<file path="src/rtl/sam_mouse_if_pkg.sv">
// ==========================================================================
// sam_mouse_if_pkg : shared constants, types and helpers for the SAM mouse
// interface.                                                    Rev 1.0
// ==========================================================================
`default_nettype none

package sam_mouse_if_pkg;

  localparam int ACC_W = 12;

  localparam logic [3:0] IDX_HDR0  = 4'd0;
  localparam logic [3:0] IDX_BTN   = 4'd1;
  localparam logic [3:0] IDX_Y_HI  = 4'd2;
  localparam logic [3:0] IDX_Y_MID = 4'd3;
  localparam logic [3:0] IDX_Y_LO  = 4'd4;
  localparam logic [3:0] IDX_X_HI  = 4'd5;
  localparam logic [3:0] IDX_X_MID = 4'd6;
  localparam logic [3:0] IDX_X_LO  = 4'd7;
  localparam logic [3:0] IDX_TRAIL = 4'd8;

  typedef enum logic [1:0] {
    WAIT_B0 = 2'd0,
    WAIT_B1 = 2'd1,
    WAIT_B2 = 2'd2
  } pkt_state_t;

  // 64-bit product: GAP_TIMEOUT_US * CLK_HZ overflows a 32-bit int.
  function automatic int timeout_cycles(input int clk_hz, input int us);
    longint prod;
    prod = longint'(clk_hz) * longint'(us);
    return int'(prod / longint'(1000000));
  endfunction

  function automatic logic [ACC_W-1:0] sat_add(input logic [ACC_W-1:0] acc,
                                               input logic [8:0]       d);
    logic [ACC_W:0] sum;
    sum = {acc[ACC_W-1], acc} + {{(ACC_W-8){d[8]}}, d};
    if (sum[ACC_W] != sum[ACC_W-1])
      sat_add = sum[ACC_W] ? {1'b1, {(ACC_W-1){1'b0}}} : {1'b0, {(ACC_W-1){1'b1}}};
    else
      sat_add = sum[ACC_W-1:0];
  endfunction

endpackage

`default_nettype wire

</file>
<file path="src/rtl/sam_mouse_if_if.sv">
// ==========================================================================
// sam_mouse_if_if : PS/2 byte input, CPU read select and mouse nibble output
// bundle.                                                       Rev 1.0
// ==========================================================================
`default_nettype none

interface sam_mouse_if_if;
  logic [7:0] ps2_byte;
  logic       ps2_byte_valid;
  logic       rdmsel;
  logic [3:0] mdata;
  logic       pkt_err;

  modport master (output ps2_byte, ps2_byte_valid, rdmsel, input mdata, pkt_err);
  modport slave  (input ps2_byte, ps2_byte_valid, rdmsel, output mdata, pkt_err);
endinterface

`default_nettype wire

</file>
<file path="src/rtl/sam_mouse_pkt.sv">
// ==========================================================================
// sam_mouse_pkt : PS/2 3-byte packet assembler with inter-byte gap timeout.
//                                                               Rev 1.0
// ==========================================================================
`default_nettype none

module sam_mouse_pkt
  import sam_mouse_if_pkg::*;
#(
  parameter int CLK_HZ         = 12000000,
  parameter int GAP_TIMEOUT_US = 2000
) (
  input  logic       clk,
  input  logic       rst_n,
  input  logic [7:0] byte_in,
  input  logic       byte_valid,
  output logic       commit,
  output logic [8:0] dx,
  output logic [8:0] dy,
  output logic [2:0] buttons,
  output logic       pkt_err
);

  localparam int GAP_CYC = timeout_cycles(CLK_HZ, GAP_TIMEOUT_US);
  localparam int GAP_W   = $clog2(GAP_CYC + 1);
  localparam logic [GAP_W-1:0] GAP_LAST = GAP_W'(GAP_CYC - 1);

  pkt_state_t       state, state_nxt;
  logic             ld_b0, ld_b1, ld_b2, err_nxt, gap_expired;
  logic             ovf_x, ovf_y, sgn_x, sgn_y;
  logic [2:0]       btn;
  logic [7:0]       b1, b2;
  logic [GAP_W-1:0] gap_cnt;

  assign gap_expired = (gap_cnt == GAP_LAST);

  always_comb begin
    state_nxt = state;
    ld_b0     = 1'b0;
    ld_b1     = 1'b0;
    ld_b2     = 1'b0;
    err_nxt   = 1'b0;
    case (state)
      WAIT_B0: begin
        if (byte_valid) begin
          if (byte_in[3]) begin
            ld_b0     = 1'b1;
            state_nxt = WAIT_B1;
          end else begin
            err_nxt = 1'b1;
          end
        end
      end
      WAIT_B1: begin
        if (byte_valid) begin
          ld_b1     = 1'b1;
          state_nxt = WAIT_B2;
        end else if (gap_expired) begin
          state_nxt = WAIT_B0;
        end
      end
      WAIT_B2: begin
        if (byte_valid) begin
          ld_b2     = 1'b1;
          state_nxt = WAIT_B0;
        end else if (gap_expired) begin
          state_nxt = WAIT_B0;
        end
      end
      default: state_nxt = WAIT_B0;
    endcase
  end

  always_ff @(posedge clk or negedge rst_n) begin
    if (!rst_n) begin
      state   <= WAIT_B0;
      gap_cnt <= '0;
      ovf_y   <= 1'b0;
      ovf_x   <= 1'b0;
      sgn_y   <= 1'b0;
      sgn_x   <= 1'b0;
      btn     <= 3'b000;
      b1      <= 8'h00;
      b2      <= 8'h00;
      commit  <= 1'b0;
      pkt_err <= 1'b0;
    end else begin
      state   <= state_nxt;
      commit  <= ld_b2;
      pkt_err <= err_nxt;
      if (byte_valid || state == WAIT_B0 || gap_expired)
        gap_cnt <= '0;
      else
        gap_cnt <= gap_cnt + 1'b1;
      if (ld_b0) begin
        ovf_y <= byte_in[7];
        ovf_x <= byte_in[6];
        sgn_y <= byte_in[5];
        sgn_x <= byte_in[4];
        btn   <= byte_in[2:0];
      end
      if (ld_b1) b1 <= byte_in;
      if (ld_b2) b2 <= byte_in;
    end
  end

  assign dx      = ovf_x ? 9'd0 : {sgn_x, b1};
  assign dy      = ovf_y ? 9'd0 : {sgn_y, b2};
  assign buttons = btn;

endmodule

`default_nettype wire

</file>
<file path="src/rtl/sam_mouse_if.sv">
// ==========================================================================
// sam_mouse_if : PS/2 mouse packets to SAM Coupe nibble-sequenced mouse port.
//                                                               Rev 1.0
// ==========================================================================
`default_nettype none

module sam_mouse_if
  import sam_mouse_if_pkg::*;
#(
  parameter int CLK_HZ          = 12000000,
  parameter int READ_TIMEOUT_US = 50,
  parameter int GAP_TIMEOUT_US  = 2000
) (
  input  logic          clk,
  input  logic          rst_n,
  sam_mouse_if_if.slave bus
);

  localparam int READ_CYC = timeout_cycles(CLK_HZ, READ_TIMEOUT_US);
  localparam int RD_W     = $clog2(READ_CYC + 1);
  localparam logic [RD_W-1:0] RD_LAST = RD_W'(READ_CYC - 1);
  localparam logic [RD_W-1:0] RD_DONE = RD_W'(READ_CYC);

  logic             commit, pkt_err_w;
  logic [8:0]       dx, dy;
  logic [2:0]       pkt_buttons, buttons;
  logic             rd_q, rd_rise, rd_fall, rd_timeout, snap;
  logic [3:0]       idx, mdata_r, mdata_nxt;
  logic [RD_W-1:0]  rd_cnt;
  logic [ACC_W-1:0] acc_x, acc_y, acc_x_nxt, acc_y_nxt, sx, sy;

  sam_mouse_pkt #(
    .CLK_HZ         (CLK_HZ),
    .GAP_TIMEOUT_US (GAP_TIMEOUT_US)
  ) u_pkt (
    .clk        (clk),
    .rst_n      (rst_n),
    .byte_in    (bus.ps2_byte),
    .byte_valid (bus.ps2_byte_valid),
    .commit     (commit),
    .dx         (dx),
    .dy         (dy),
    .buttons    (pkt_buttons),
    .pkt_err    (pkt_err_w)
  );

  assign rd_rise    = bus.rdmsel & ~rd_q;
  assign rd_fall    = ~bus.rdmsel & rd_q;
  assign rd_timeout = ~(rd_rise | rd_fall) & (rd_cnt == RD_LAST);
  assign snap       = rd_rise & (idx == IDX_BTN);

  // A commit landing on the snapshot edge seeds the freshly cleared accumulator.
  always_comb begin
    acc_x_nxt = acc_x;
    acc_y_nxt = acc_y;
    if (snap) begin
      acc_x_nxt = commit ? sat_add('0, dx) : '0;
      acc_y_nxt = commit ? sat_add('0, dy) : '0;
    end else if (commit) begin
      acc_x_nxt = sat_add(acc_x, dx);
      acc_y_nxt = sat_add(acc_y, dy);
    end
  end

  always_comb begin
    mdata_nxt = 4'hF;
    case (idx)
      IDX_BTN:   mdata_nxt = {1'b1, ~buttons};
      IDX_Y_HI:  mdata_nxt = sy[11:8];
      IDX_Y_MID: mdata_nxt = sy[7:4];
      IDX_Y_LO:  mdata_nxt = sy[3:0];
      IDX_X_HI:  mdata_nxt = sx[11:8];
      IDX_X_MID: mdata_nxt = sx[7:4];
      IDX_X_LO:  mdata_nxt = sx[3:0];
      default:   mdata_nxt = 4'hF;
    endcase
  end

  always_ff @(posedge clk or negedge rst_n) begin
    if (!rst_n) begin
      rd_q    <= 1'b0;
      idx     <= IDX_HDR0;
      rd_cnt  <= '0;
      acc_x   <= '0;
      acc_y   <= '0;
      sx      <= '0;
      sy      <= '0;
      buttons <= 3'b000;
      mdata_r <= 4'hF;
    end else begin
      rd_q    <= bus.rdmsel;
      acc_x   <= acc_x_nxt;
      acc_y   <= acc_y_nxt;
      mdata_r <= mdata_nxt;
      if (snap) begin
        sx <= acc_x;
        sy <= acc_y;
      end
      if (commit) buttons <= pkt_buttons;
      if (rd_rise || rd_fall)
        rd_cnt <= '0;
      else if (rd_cnt != RD_DONE)
        rd_cnt <= rd_cnt + 1'b1;
      if (rd_timeout)
        idx <= IDX_HDR0;
      else if (rd_fall)
        idx <= (idx == IDX_TRAIL) ? IDX_HDR0 : idx + 4'd1;
    end
  end

  assign bus.mdata   = mdata_r;
  assign bus.pkt_err = pkt_err_w;

endmodule

`default_nettype wire

</file>
<file path="src/flat_wrapper.sv">
// flat-port wrapper written by rule: the top's interface ports become plain ports
module sam_mouse_if_flat import sam_mouse_if_pkg::*;
#(
  parameter int CLK_HZ          = 12000000,
  parameter int READ_TIMEOUT_US = 50,
  parameter int GAP_TIMEOUT_US  = 2000
)
  (clk, rst_n, bus_ps2_byte, bus_ps2_byte_valid, bus_rdmsel, bus_mdata, bus_pkt_err);
  sam_mouse_if_if bus_i ();
  input  logic clk;
  input  logic rst_n;
  input wire logic [$bits(bus_i.ps2_byte)-1:0] bus_ps2_byte;
  input wire logic [$bits(bus_i.ps2_byte_valid)-1:0] bus_ps2_byte_valid;
  input wire logic [$bits(bus_i.rdmsel)-1:0] bus_rdmsel;
  output wire logic [$bits(bus_i.mdata)-1:0] bus_mdata;
  output wire logic [$bits(bus_i.pkt_err)-1:0] bus_pkt_err;
  assign bus_i.ps2_byte = bus_ps2_byte;
  assign bus_i.ps2_byte_valid = bus_ps2_byte_valid;
  assign bus_i.rdmsel = bus_rdmsel;
  assign bus_mdata = bus_i.mdata;
  assign bus_pkt_err = bus_i.pkt_err;
  sam_mouse_if #(.CLK_HZ(CLK_HZ), .READ_TIMEOUT_US(READ_TIMEOUT_US), .GAP_TIMEOUT_US(GAP_TIMEOUT_US)) u_core (.clk(clk), .rst_n(rst_n), .bus(bus_i));
endmodule
</file>
<file path="config.mk">
export PLATFORM = ihp-sg13g2
export DESIGN_NAME = sam_mouse_if_flat
export DESIGN_NICKNAME = d
export VERILOG_FILES = /design/src/rtl/sam_mouse_if_pkg.sv /design/src/rtl/sam_mouse_if_if.sv /design/src/rtl/sam_mouse_pkt.sv /design/src/rtl/sam_mouse_if.sv /design/src/flat_wrapper.sv
export SDC_FILE = /design/constraint.sdc
export NUM_CORES = 1
export LEC_CHECK = 0
export BUFFER_PORTS_ARGS = -buffer_cell sg13g2_buf_2
export CAP_MARGIN = 20
export CORE_MARGIN = 22
export CORE_UTILIZATION = 36
export CTS_CLUSTER_SIZE = 8
export DETAILED_ROUTE_END_ITERATION = 16
export GPL_TIMING_DRIVEN = 0
export PLACE_DENSITY = 0.56
export REMOVE_ABC_BUFFERS = 1
export SLEW_MARGIN = 5
export SYNTH_ARGS = -nofsm -noshare
export SYNTH_HDL_FRONTEND = slang
export SYNTH_SLANG_ARGS = --single-unit
</file>
<file path="constraint.sdc">
create_clock -name clk -period 2 [get_ports clk]
set_input_delay 0.3 -clock clk [delete_from_list [all_inputs] [get_ports clk]]
set_output_delay 0.3 -clock clk [all_outputs]
set_load 0.03 [all_outputs]
</file>
==> summary.txt, run 1 <==
PLACED DESIGN
----------------------------------------------------------------------------------------------------
Worst-case setup slack after placement ................................................      -354 ps
Post-DP HPWL ..........................................................................    16,900 µm
Routability congestion estimate from global placement .................................        0.475
PortBufs ..............................................................................           16

CTS
----------------------------------------------------------------------------------------------------
Clock-pin slew reported for the worst setup and hold paths after clock tree synthesis .        30 ps
Cts bufs inserted .....................................................................           17
Clock tree sinks ......................................................................          112
CTS Root Buffer Type ..................................................................        buf_8
CTS tree ..............................................................................        built
Hold bufs inserted after CTS ..........................................................            0
Clock latency on the worst-skew pair ..................................................       300 ps
Level count of the clock H-tree .......................................................            4
Maximum clock path buffer count .......................................................            2

DIE
----------------------------------------------------------------------------------------------------
Starting Density ......................................................................        36.5%
Die boundary width ....................................................................       228 µm
Io pins ...............................................................................           17
Std-Cell Rows .........................................................................           48
Number of tap cells added at floorplan ................................................            0
Area of the die .......................................................................   51,800 µm²
Height of the die .....................................................................       228 µm
Area inside the core boundary .........................................................   33,300 µm²

LAYOUT
----------------------------------------------------------------------------------------------------
Seq. cell area ........................................................................     5490 µm²
Number of filler cells placed in the layout ...........................................        2,096
Multi-input combinational cell area ...................................................     5760 µm²
Leading cell type in the layout, fill and taps excluded ...............................     dfrbpq_1
Final core utilization ................................................................        38.9%
Synth-to-Final Area Change ............................................................        6.58%
Share of final-layout standard cells stronger than drive strength 1 ...................        6.81%
Diodes inserted .......................................................................            0
Post-layout net count .................................................................          822
Commonest cells after routing, fill and taps aside .................................... 112 x dfrbpq_1, 80 x o21ai_1, 73 x nor2_1, 73 x buf_1, 71 x nand2_1

ROUTE
----------------------------------------------------------------------------------------------------
Length of routed wiring on Metal2 .....................................................    10,900 µm
Detailed-route vias per instance ......................................................         6.57
Number of detailed-routing iterations run before antenna repair .......................            4
DRC errors left .......................................................................            0
First-iteration detailed-routing DRC count ............................................          270
Number of vias in the routed layout ...................................................        5,308
DRT antenna net count .................................................................            0
Final Routed Wirelength ...............................................................    22,200 µm
Metal4 wire length ....................................................................       614 µm
Per-cell routed wire length ...........................................................      27.4 µm
Wire length on Metal3 .................................................................    10,600 µm

SETUP PATH
----------------------------------------------------------------------------------------------------
Worst Setup End Kind ..................................................................         flop
Endpoint arrival time on the critical path ............................................      2020 ps
Cell family contributing the most delay on the critical path .......................... buffers and inverters
Most common cell on crit path .........................................................        buf_2
Cell chain of the critical path ....................................................... buf_2 -> buf_4 -> inv_4 -> buf_2 -> a21oi_2 -> a21oi_2 -> a221oi_1 -> buf_2 -> buf_1 -> xnor2_1 -> nor4_1 -> nor2b_1 -> o21ai_1
Biggest cell delay along the critical path ............................................       220 ps
Cell type of the slowest stage on the worst timing path ...............................     dfrbpq_1
Buf+Inv Stages, Crit Path .............................................................            6
Worst setup SP type ...................................................................         flop
Type of the worst setup path ..........................................................      reg2reg
Worst EP required .....................................................................      2170 ps
CP max FO .............................................................................            8

PWR
----------------------------------------------------------------------------------------------------
Leak Pwr ..............................................................................      1.33 µW
Peak supply drop ......................................................................    0.00891 V
Power per standard cell area ..........................................................   689 nW/µm²
Total power consumption of the routed design ..........................................      8910 µW

STA
----------------------------------------------------------------------------------------------------
Min Hold Slack ........................................................................       120 ps
Number of hold violations in the final report .........................................            0
Final critical delay including setup and external delays ..............................      1840 ps
Setup Viol. Count Final ...............................................................            0
Slew @ Worst Pin ......................................................................       493 ps
Max Slew Vio Count ....................................................................            0
Maximum clock frequency ...............................................................      542 MHz
Setup repair after global routing missed its margin ...................................        false
Number of max-fanout violations in the final report ...................................            1
Total Negative Setup Slacks ...........................................................         0 ps
Final period utilization ..............................................................        92.2%
Worst relative slew slack .............................................................        80.4%
Setup WS post-layout ..................................................................       157 ps
Clk_skew ..............................................................................      6.41 ps

GLOBAL ROUTE
----------------------------------------------------------------------------------------------------
Metal2 routing resource usage after global routing ....................................        13.5%
Metal3 Track Usage GR .................................................................        10.3%
Largest net degree at the start of global routing .....................................           17
Global routing usage on Metal4 ........................................................           0%
Global-route wire length before repair ................................................    35,200 µm
Initial antenna violation count .......................................................            0
Layer with the highest usage after global routing .....................................       Metal2
Number of global-route vias before repair .............................................        5,506
Sum of overflow across all layers after global routing ................................            0
Total GRT Usage .......................................................................        5.87%

HOLD PATH
----------------------------------------------------------------------------------------------------
Worst min-delay path category .........................................................       in2reg

LOGIC SYNTHESIS
----------------------------------------------------------------------------------------------------
Library cells used by synthesis .......................................................           38
Portion of the post-synthesis area used by sequential elements ........................        45.2%
Library cell occupying the most area in the post-synthesis netlist ....................     dfrbpq_1
Count of mapped cells out of synthesis ................................................          762
Mean Syn Cell Area ....................................................................     15.9 µm²
Yosys warnings ........................................................................            1
Area of the mapped netlist ............................................................   12,100 µm²
Cells taking the most area after synthesis ............................................ dfrbpq_1 45%, mux2_1 6.4%, o21ai_1 6.0%, nor2_1 4.4%, nand2_1 4.2%
Synthesis-stage register bit count ....................................................          112
Synth top area share ..................................................................        45.2%

RUN STATUS
----------------------------------------------------------------------------------------------------
Result of the run ..................................................................... complete, but fails checks
Violated checks ....................................................................... max-fanout violations

FLOW RUN
----------------------------------------------------------------------------------------------------
Max-cap violations ....................................................................            0

[layout make-up]
class                           instances  share of cell area, %
Multi-Input combinational cell        550                   44.5
Inverter                               33                   1.45
Sequential cell                       112                   42.4
Timing Repair Buffer                   96                   5.79
Clock buffer                           17                   5.79
[Yosys cell counts (all sizes together)]
master	number
a21o	7
nand4	11
and3	5
or4	4
nor3	19
mux4	3
nor2b	28
and4	2
or3	3
mux2	44
nor4	12
nand2b	18
a22oi	14
dfrbpq	112
and2	15
or2	6
buf	67
nand2	72
a21oi	41
nor2	73
a221oi	11
xor2	18
xnor2	28
o21ai	80
nand3b	4
nand3	32
inv	33
[through the flow]
step                      cell area, µm²  std cells
after floorplan                    11400        695
after global placement             11600        711
after detailed placement           12100        784
after CTS                          12900        803
after global routing               12900        808
final                              12900        808
[worst paths after layout]
kind,start,endpoint,slack [ps],depth (start not counted)
max in group asynchronous,rst_n,u_core.u_pkt.b1[4],710,6
setup reg to reg,u_core.u_pkt.ovf_y,u_core.acc_y[8],160,13
hold reg to reg,u_core.u_pkt.gap_cnt[0],u_core.u_pkt.gap_cnt[0],300,1
setup / recovery,u_core.u_pkt.ovf_y,u_core.acc_y[8],160,13
min in group asynchronous,rst_n,u_core.u_pkt.commit,530,3
hold / removal,bus_rdmsel,u_core.rd_q,120,1
[power by group]
group,internal [µW],switching (µW),total [µW]
clock,1200,634,1830
sequential,4030,504,4540
combinational,1190,1350,2540
total,6420,2480,8910
[sequential cells by signal (all words and copies together) (netlist names), 2 cells and up]
name,flops
u_core.sx,12
u_core.acc_x,12
u_core.u_pkt.gap_cnt,15
u_core.rd_cnt,10
u_core.buttons,3
u_core.acc_y,12
u_core.bus.mdata,4
u_core.idx,4
u_core.u_pkt.b1,8
u_core.u_pkt.state,2
u_core.u_pkt.buttons,3
u_core.u_pkt.b2,8
u_core.sy,12
[worst register-to-register path, delay by kind of cell (launching register included)]
kind                   cells  stage delay [ps]
AO/OA/AOI/OAI              4              430
XOR/XNOR                   1              120
buffers and inverters      6              740
flip-flops                 1              220
AND/OR/NAND/NOR            2              200
[metal layers]
metal   up-vias  share of wire [%]
Metal3       78                 48
Metal2     2458                 49
Metal4        0                2.8
Metal1     2772                  -
Metal5        -                  0
[cells by family after synthesis]
kind of cell    synth area share, %
simple gates                   21.8
compound gates                 12.4
flops                          45.2
buf+inv                        7.48
mux                            7.54
xor+xnor                       5.50
[what timing repair did]
item / CTS / global route
resized for setup: 3 / 6
endpoints found under the setup margin: 12 / 17
setup buffers: 2 / 5
pin swaps: 2 / 2
Note: power is estimated with default switching activity, not from simulation.
==> run 2: changes to the inputs <==
--- a/config.mk
+++ b/config.mk
@@ -9,11 +9,11 @@
 export CAP_MARGIN = 20
 export CORE_MARGIN = 22
 export CORE_UTILIZATION = 36
+export CTS_CLUSTER_DIAMETER = 50
 export CTS_CLUSTER_SIZE = 8
 export DETAILED_ROUTE_END_ITERATION = 16
 export GPL_TIMING_DRIVEN = 0
 export PLACE_DENSITY = 0.56
-export REMOVE_ABC_BUFFERS = 1
 export SLEW_MARGIN = 5
 export SYNTH_ARGS = -nofsm -noshare
 export SYNTH_HDL_FRONTEND = slang
==> run 2 against run 1 <==
Against the previous run:
- the flow still finishes with violations (max-fanout violations)
- sequential power decreased by 4%
- count of clock-buffer cells in the layout unchanged
- critical path type unchanged
- combinational power increased by 20%
- fmax decreased by 0.45%
- die area unchanged
==> summary.txt, run 2 (synthesis results as in run 1) <==
RUN STATUS
----------------------------------------------------------------------------------------------------
Result of the run ..................................................................... complete, but fails checks   unchanged
Violated checks ....................................................................... max-fanout violations   unchanged

ROUTE
----------------------------------------------------------------------------------------------------
First-iteration detailed-routing DRC count ............................................          205   was 270
Number of vias in the routed layout ...................................................        5,520   was 5,308
Number of detailed-routing iterations run before antenna repair .......................            4   unchanged
Final Routed Wirelength ...............................................................    23,700 µm   was 22,200 µm
DRT antenna net count .................................................................            0   unchanged
Detailed-route vias per instance ......................................................         6.48   was 6.57
Per-cell routed wire length ...........................................................      27.8 µm   was 27.4 µm
DRC errors left .......................................................................            0   unchanged

PLACED DESIGN
----------------------------------------------------------------------------------------------------
PortBufs ..............................................................................           16   unchanged
Post-DP HPWL ..........................................................................    18,500 µm   was 16,900 µm
Routability congestion estimate from global placement .................................        0.481   was 0.475

CTS
----------------------------------------------------------------------------------------------------
Clock latency on the worst-skew pair ..................................................       300 ps   about the same
CTS Root Buffer Type ..................................................................        buf_8   unchanged
Maximum clock path buffer count .......................................................            2   unchanged
Clock tree sinks ......................................................................          112   unchanged
Cts bufs inserted .....................................................................           17   unchanged
CTS tree ..............................................................................        built   unchanged
Clock-pin slew reported for the worst setup and hold paths after clock tree synthesis .        30 ps   about the same
Hold bufs inserted after CTS ..........................................................            0   unchanged
Level count of the clock H-tree .......................................................            4   unchanged

HOLD PATH
----------------------------------------------------------------------------------------------------
Start point of the worst min-delay path ...............................................   bus_rdmsel   unchanged
Cell depth of the worst hold path .....................................................            1   unchanged
Worst min-delay path category .........................................................       in2reg   unchanged

DIE
----------------------------------------------------------------------------------------------------
Starting Density ......................................................................        36.5%   unchanged
Io pins ...............................................................................           17   unchanged
Std-Cell Rows .........................................................................           48   unchanged
Number of tap cells added at floorplan ................................................            0   unchanged
Area of the die .......................................................................   51,800 µm²   unchanged
Die boundary width ....................................................................       228 µm   unchanged
Height of the die .....................................................................       228 µm   unchanged
Area inside the core boundary .........................................................   33,300 µm²   unchanged

STA
----------------------------------------------------------------------------------------------------
Final period utilization ..............................................................        92.6%   was 92.2%
Number of hold violations in the final report .........................................            0   unchanged
Final critical delay including setup and external delays ..............................      1850 ps   was 1840 ps
Clk_skew ..............................................................................      4.36 ps   was 6.41 ps
Setup Viol. Count Final ...............................................................            0   unchanged
Maximum clock frequency ...............................................................      540 MHz   was 542 MHz
Number of max-fanout violations in the final report ...................................            1   unchanged
Slew @ Worst Pin ......................................................................       335 ps   was 493 ps
Worst relative slew slack .............................................................        86.6%   was 80.4%
Setup repair after global routing missed its margin ...................................        false   unchanged
Max Slew Vio Count ....................................................................            0   unchanged
Total Negative Setup Slacks ...........................................................         0 ps   unchanged

LAYOUT
----------------------------------------------------------------------------------------------------
Diodes inserted .......................................................................            0   unchanged
Synth-to-Final Area Change ............................................................        11.0%   was 6.58%
Final core utilization ................................................................        40.5%   was 38.9%
Commonest cells after routing, fill and taps aside .................................... 112 x dfrbpq_1, 94 x buf_1, 80 x o21ai_1   was 112 x dfrbpq_1, 80 x o21ai_1, 73 x nor2_1, 73 x buf_1, 71 x nand2_1
Share of final-layout standard cells stronger than drive strength 1 ...................        9.04%   was 6.81%
Post-layout net count .................................................................          866   was 822
Number of flip-flops in the largest register ..........................................           15   unchanged
Leading cell type in the layout, fill and taps excluded ...............................     dfrbpq_1   unchanged
Register with the most flip-flops ..................................................... u_core.u_pkt.gap_cnt   unchanged

GLOBAL ROUTE
----------------------------------------------------------------------------------------------------
Sum of overflow across all layers after global routing ................................            0   unchanged
Largest net degree at the start of global routing .....................................           17   unchanged
Number of global-route vias before repair .............................................        5,713   was 5,506
Initial antenna violation count .......................................................            0   unchanged
Total GRT Usage .......................................................................        6.32%   was 5.87%
Global-route wire length before repair ................................................    37,300 µm   was 35,200 µm

SETUP PATH
----------------------------------------------------------------------------------------------------
Worst EP required .....................................................................      2180 ps   was 2170 ps
Worst r2r path cells ..................................................................           13   unchanged
Type of the worst setup path ..........................................................      reg2reg   unchanged
CP startpoint ......................................................................... u_core.acc_y[6]   was u_core.u_pkt.ovf_y
Worst Setup End Kind ..................................................................         flop   unchanged
Worst setup SP type ...................................................................         flop   unchanged
Endpoint arrival time on the critical path ............................................      2030 ps   was 2020 ps
CP max FO .............................................................................            8   unchanged
Reg-to-reg startpoint ................................................................. u_core.acc_y[6]   was u_core.u_pkt.ovf_y

FLOW RUN
----------------------------------------------------------------------------------------------------
Max-cap violations ....................................................................            0   unchanged

PWR
----------------------------------------------------------------------------------------------------
Leak Pwr ..............................................................................      1.31 µW   was 1.33 µW
Power per standard cell area ..........................................................   686 nW/µm²   was 689 nW/µm²
Peak supply drop ......................................................................     0.0153 V   was 0.00891 V
Total power consumption of the routed design ..........................................      9240 µW   was 8910 µW

LOGIC SYNTHESIS
----------------------------------------------------------------------------------------------------
Net Count, Synth ......................................................................          774

## run 2: power breakdown
group	total, µW	switching [µW]	internal [µW]
Sequential	4340	313	4030
Clock	1830	634	1200
Combinational	3060	1630	1430
## run 2: through the flow
step | worst slack, ps | cell area, µm² | hold WS (ps) | std cells
global route | 0.618 | 13500 | 77.1 | 852
finish | 148 | 13500 | 105 | 852
detailed placement | -41.1 | 12700 | 285 | 833
global placement | -13.6 | 12300 | 280 | 778
CTS | 57.5 | 13500 | 85.6 | 852
floorplan | 499 | 12100 | 260 | 762
## run 2: critical path, cell delays in order, from the launching register on
cell	delay, ps
dfrbpq_1	170
buf_2	80
buf_2	130
xor2_1	110
a22oi_1	150
or2_2	130
a22oi_1	80
or4_2	280
buf_8	90
buf_1	160
inv_4	80
nor3_1	60
a221oi_1	150
o21ai_1	70
## run 2: path summary, 6_finish.rpt
kind | end | slack (ps)
worst max-delay path | u_core.acc_y[7] | 150
worst min-delay path | u_core.rd_q | 100
worst max register to register | u_core.acc_y[7] | 150
worst min register to register | u_core.sx[5] | 290
max in group asynchronous | u_core.sx[4] | 740
min in group asynchronous | u_core.acc_y[7] | 340
## run 2: what timing repair did
action / 4_1_cts / 5_1_grt
setup buffers: 2 / 0
pin swaps: 1 / 1
resized for setup: 2 / 6
setup endpoints to repair: 3 / 8
## run 2: metal layers
metal	part of all wire (%)	wire [µm]	track usage [%]
Metal2	50	11800	14.4
Metal5	0	0	0
Metal4	1.8	434	0
Metal3	48	11400	11.2
## run 2: area by class of cell
| class | instances | area [µm²] |
|---|---|---|
| timing repair buffer | 73 | 568 |
| fill | 2093 | 19800 |
| multi-input combinational | 550 | 5760 |
| clock buffer | 17 | 749 |
| sequential | 112 | 5490 |
| buffer | 67 | 722 |
| inverter | 33 | 191 |
==> run 3: changes to the inputs <==
--- a/config.mk
+++ b/config.mk
@@ -8,12 +8,13 @@
 export BUFFER_PORTS_ARGS = -buffer_cell sg13g2_buf_2
 export CAP_MARGIN = 20
 export CORE_MARGIN = 22
-export CORE_UTILIZATION = 36
+export CORE_UTILIZATION = 35
+export CTS_BUF_LIST = sg13g2_buf_4 sg13g2_buf_8
 export CTS_CLUSTER_DIAMETER = 50
 export CTS_CLUSTER_SIZE = 8
 export DETAILED_ROUTE_END_ITERATION = 16
 export GPL_TIMING_DRIVEN = 0
-export PLACE_DENSITY = 0.56
+export PLACE_DENSITY = 0.55
 export SLEW_MARGIN = 5
 export SYNTH_ARGS = -nofsm -noshare
 export SYNTH_HDL_FRONTEND = slang
==> run 3 against run 2 <==
Against the previous run:
- the run still ends with max-fanout violations unresolved
- combinational power about the same
- die area up 2.3%
- sequential cell count unchanged
- utilization down 2.3 points
- sequential power about the same
- critical endpoint unchanged
- critical path type unchanged
- clock skew up 0.62 ps
- worst setup slack worse by 9.7 ps
==> summary.txt, run 3 (synthesis results as in run 1) <==
CTS
----------------------------------------------------------------------------------------------------
Maximum clock path buffer count .......................................................            2   unchanged
Hold bufs inserted after CTS ..........................................................            0   unchanged
Clock-pin slew reported for the worst setup and hold paths after clock tree synthesis .        40 ps   was 30 ps
CTS Root Buffer Type ..................................................................        buf_8   unchanged
Level count of the clock H-tree .......................................................            4   unchanged
CTS tree ..............................................................................        built   unchanged
Clock latency on the worst-skew pair ..................................................       230 ps   was 300 ps
Clock tree sinks ......................................................................          112   unchanged
Cts bufs inserted .....................................................................           17   unchanged

SETUP PATH
----------------------------------------------------------------------------------------------------
Buf+Inv Stages, Crit Path .............................................................            5   unchanged
Endpoint arrival time on the critical path ............................................      1970 ps   was 2030 ps
Cell family contributing the most delay on the critical path .......................... buffers and inverters   unchanged
Most common cell on crit path .........................................................        buf_2
Worst Setup End Kind ..................................................................         flop   unchanged
Type of the worst setup path ..........................................................      reg2reg   unchanged
CP max FO .............................................................................            8   unchanged
Cell chain of the critical path ....................................................... buf_2 -> buf_2 -> xor2_1 -> a22oi_1 -> or2_2 -> a22oi_1 -> or4_2 -> buf_8 -> buf_2 -> inv_2 -> nor3_1 -> a221oi_1 -> o21ai_1   was buf_2 -> buf_2 -> xor2_1 -> a22oi_1 -> or2_2 -> a22oi_1 -> or4_2 -> buf_8 -> buf_1 -> inv_4 -> nor3_1 -> a221oi_1 -> o21ai_1
Worst setup SP type ...................................................................         flop   unchanged
Biggest cell delay along the critical path ............................................       280 ps   about the same
Cell type of the slowest stage on the worst timing path ...............................        or4_2   unchanged
Worst EP required .....................................................................      2110 ps   was 2180 ps

DIE
----------------------------------------------------------------------------------------------------
Die boundary width ....................................................................       230 µm   was 228 µm
Area inside the core boundary .........................................................   34,400 µm²   was 33,300 µm²
Number of tap cells added at floorplan ................................................            0   unchanged
Height of the die .....................................................................       230 µm   was 228 µm
Starting Density ......................................................................        35.3%   was 36.5%
Io pins ...............................................................................           17   unchanged
Area of the die .......................................................................   53,000 µm²   was 51,800 µm²
Std-Cell Rows .........................................................................           49   was 48

ROUTE
----------------------------------------------------------------------------------------------------
Wire length on Metal3 .................................................................    11,400 µm   about the same
Detailed-route vias per instance ......................................................         6.38   was 6.48
Length of routed wiring on Metal2 .....................................................    12,100 µm   was 11,800 µm
First-iteration detailed-routing DRC count ............................................          260   was 205
DRT antenna net count .................................................................            0   unchanged
Number of detailed-routing iterations run before antenna repair .......................            4   unchanged
DRC errors left .......................................................................            0   unchanged
Number of vias in the routed layout ...................................................        5,442   was 5,520
Metal4 wire length ....................................................................       535 µm   was 434 µm
Per-cell routed wire length ...........................................................      28.1 µm   was 27.8 µm
Final Routed Wirelength ...............................................................    24,000 µm   was 23,700 µm

PLACED DESIGN
----------------------------------------------------------------------------------------------------
Post-DP HPWL ..........................................................................    18,600 µm   was 18,500 µm
Worst-case setup slack after placement ................................................     -36.6 ps   was -41.1 ps
Cell Area, Placed .....................................................................   12,700 µm²   unchanged
Routability congestion estimate from global placement .................................        0.473   was 0.481
Placed cells ..........................................................................          833   unchanged
PortBufs ..............................................................................           16   unchanged

GLOBAL ROUTE
----------------------------------------------------------------------------------------------------
Global-route wire length before repair ................................................    36,800 µm   was 37,300 µm
Sum of overflow across all layers after global routing ................................            0   unchanged
Largest net degree at the start of global routing .....................................           17   unchanged
Initial antenna violation count .......................................................            0   unchanged
Total GRT Usage .......................................................................        6.19%   was 6.32%
Number of global-route vias before repair .............................................        5,496   was 5,713

STA
----------------------------------------------------------------------------------------------------
Clk_skew ..............................................................................      4.98 ps   was 4.36 ps
Number of max-fanout violations in the final report ...................................            1   unchanged
Final period utilization ..............................................................        93.1%   was 92.6%
Setup WS post-layout ..................................................................       139 ps   was 148 ps
Final critical delay including setup and external delays ..............................      1860 ps   was 1850 ps
Max Slew Vio Count ....................................................................            0   unchanged
Setup Viol. Count Final ...............................................................            0   unchanged
Maximum clock frequency ...............................................................      537 MHz   was 540 MHz
Setup repair after global routing missed its margin ...................................        false   unchanged
Worst relative slew slack .............................................................        86.9%   was 86.6%
Slew @ Worst Pin ......................................................................       328 ps   was 335 ps
Number of hold violations in the final report .........................................            0   unchanged

PWR
----------------------------------------------------------------------------------------------------
Fraction of power consumed by sequential logic ........................................        50.6%   was 47.0%
Comb pwr share ........................................................................        36.0%   was 33.2%
Internal power contribution ...........................................................      6080 µW   was 6660 µW
Leak Pwr ..............................................................................      1.39 µW   was 1.31 µW
Power per standard cell area ..........................................................   652 nW/µm²   was 686 nW/µm²
Clk network pwr share .................................................................        13.4%   was 19.8%
Switch share ..........................................................................        28.9%   was 27.9%
Peak supply drop ......................................................................    0.00700 V   was 0.0153 V
Sw Pwr ................................................................................      2480 µW   was 2570 µW

LAYOUT
----------------------------------------------------------------------------------------------------
Register with the most flip-flops ..................................................... u_core.u_pkt.gap_cnt   unchanged
Leading cell type in the layout, fill and taps excluded ...............................     dfrbpq_1   unchanged
Commonest cells after routing, fill and taps aside .................................... 112 x dfrbpq_1, 94 x buf_1, 80 x o21ai_1   unchanged
Diodes inserted .......................................................................            0   unchanged
Synth-to-Final Area Change ............................................................        8.16%   was 11.0%
Share of final-layout standard cells stronger than drive strength 1 ...................        9.03%   was 9.04%
Post-layout net count .................................................................          867   was 866
Non-filler instance count after layout ................................................          853   was 852
Number of flip-flops in the largest register ..........................................           15   unchanged
Final instance area ...................................................................   13,100 µm²   was 13,500 µm²

HOLD PATH
----------------------------------------------------------------------------------------------------
Worst min-delay path category .........................................................       in2reg   unchanged

LOGIC SYNTHESIS
----------------------------------------------------------------------------------------------------
Net Count, Synth ......................................................................          774   unchanged

RUN STATUS
----------------------------------------------------------------------------------------------------
Violated checks ....................................................................... max-fanout violations   unchanged
Result of the run ..................................................................... complete, but fails checks   unchanged

FLOW RUN
----------------------------------------------------------------------------------------------------
Max-cap violations ....................................................................            0   unchanged

[run 3: area by class of cell]
cell class              count  area [µm²]
flip-flops and latches    112        5490
multi-input cells         550        5750
repair buffers             74         577
plain buffers              67         722
clock buffers              17         401
inverters                  33         187
fillers                  2183       21300
[run 3: final timing paths]
| path | start | to | slack, ps | depth (start not counted) |
|---|---|---|---|---|
| min in group asynchronous | rst_n | u_core.rd_cnt[6] | 660 | 3 |
| max in group asynchronous | rst_n | u_core.sx[5] | 680 | 5 |
| setup reg to reg | u_core.acc_y[6] | u_core.acc_y[7] | 140 | 13 |
| hold reg to reg | u_core.sy[7] | u_core.sy[7] | 290 | 2 |
| setup / recovery | u_core.acc_y[6] | u_core.acc_y[7] | 140 | 13 |
| hold / removal | bus_rdmsel | u_core.rd_q | 180 | 1 |
[run 3: what timing repair did]
item	CTS	global route
setup endpoints to repair	4	26
pin swaps	0	2
resized for setup	1	6
setup buffers	0	3
[run 3: metal layers]
layer / vias to the layer above / global-route usage [%] / part of all wire, %
Metal4: 0 / 0 / 2.2
Metal2: 2493 / 14.5 / 50
Metal3: 77 / 10.6 / 47
Metal1: 2872 / - / -
Metal5: - / 0 / 0
[run 3: power groups by stage]
stage	Combinational, µW	Sequential [µW]	Clock [µW]
CTS	3060	4350	1180
floorplan	2370	4240	0
finish	3080	4330	1150
global placement	2950	4380	0
detailed placement	3040	4380	0
global route	3380	4400	1260
[run 3: metrics by stage]
step                      TNS, ps  utilization (%)  power (µW)  hold WS (ps)
after floorplan                 0                -        6620           260
after global placement       -505             35.7        7330           275
after detailed placement    -77.6             36.9        7420           282
after CTS                       0             38.0        8590           153
after global routing            0             38.1        9040           137
final                           0             38.1        8560           175
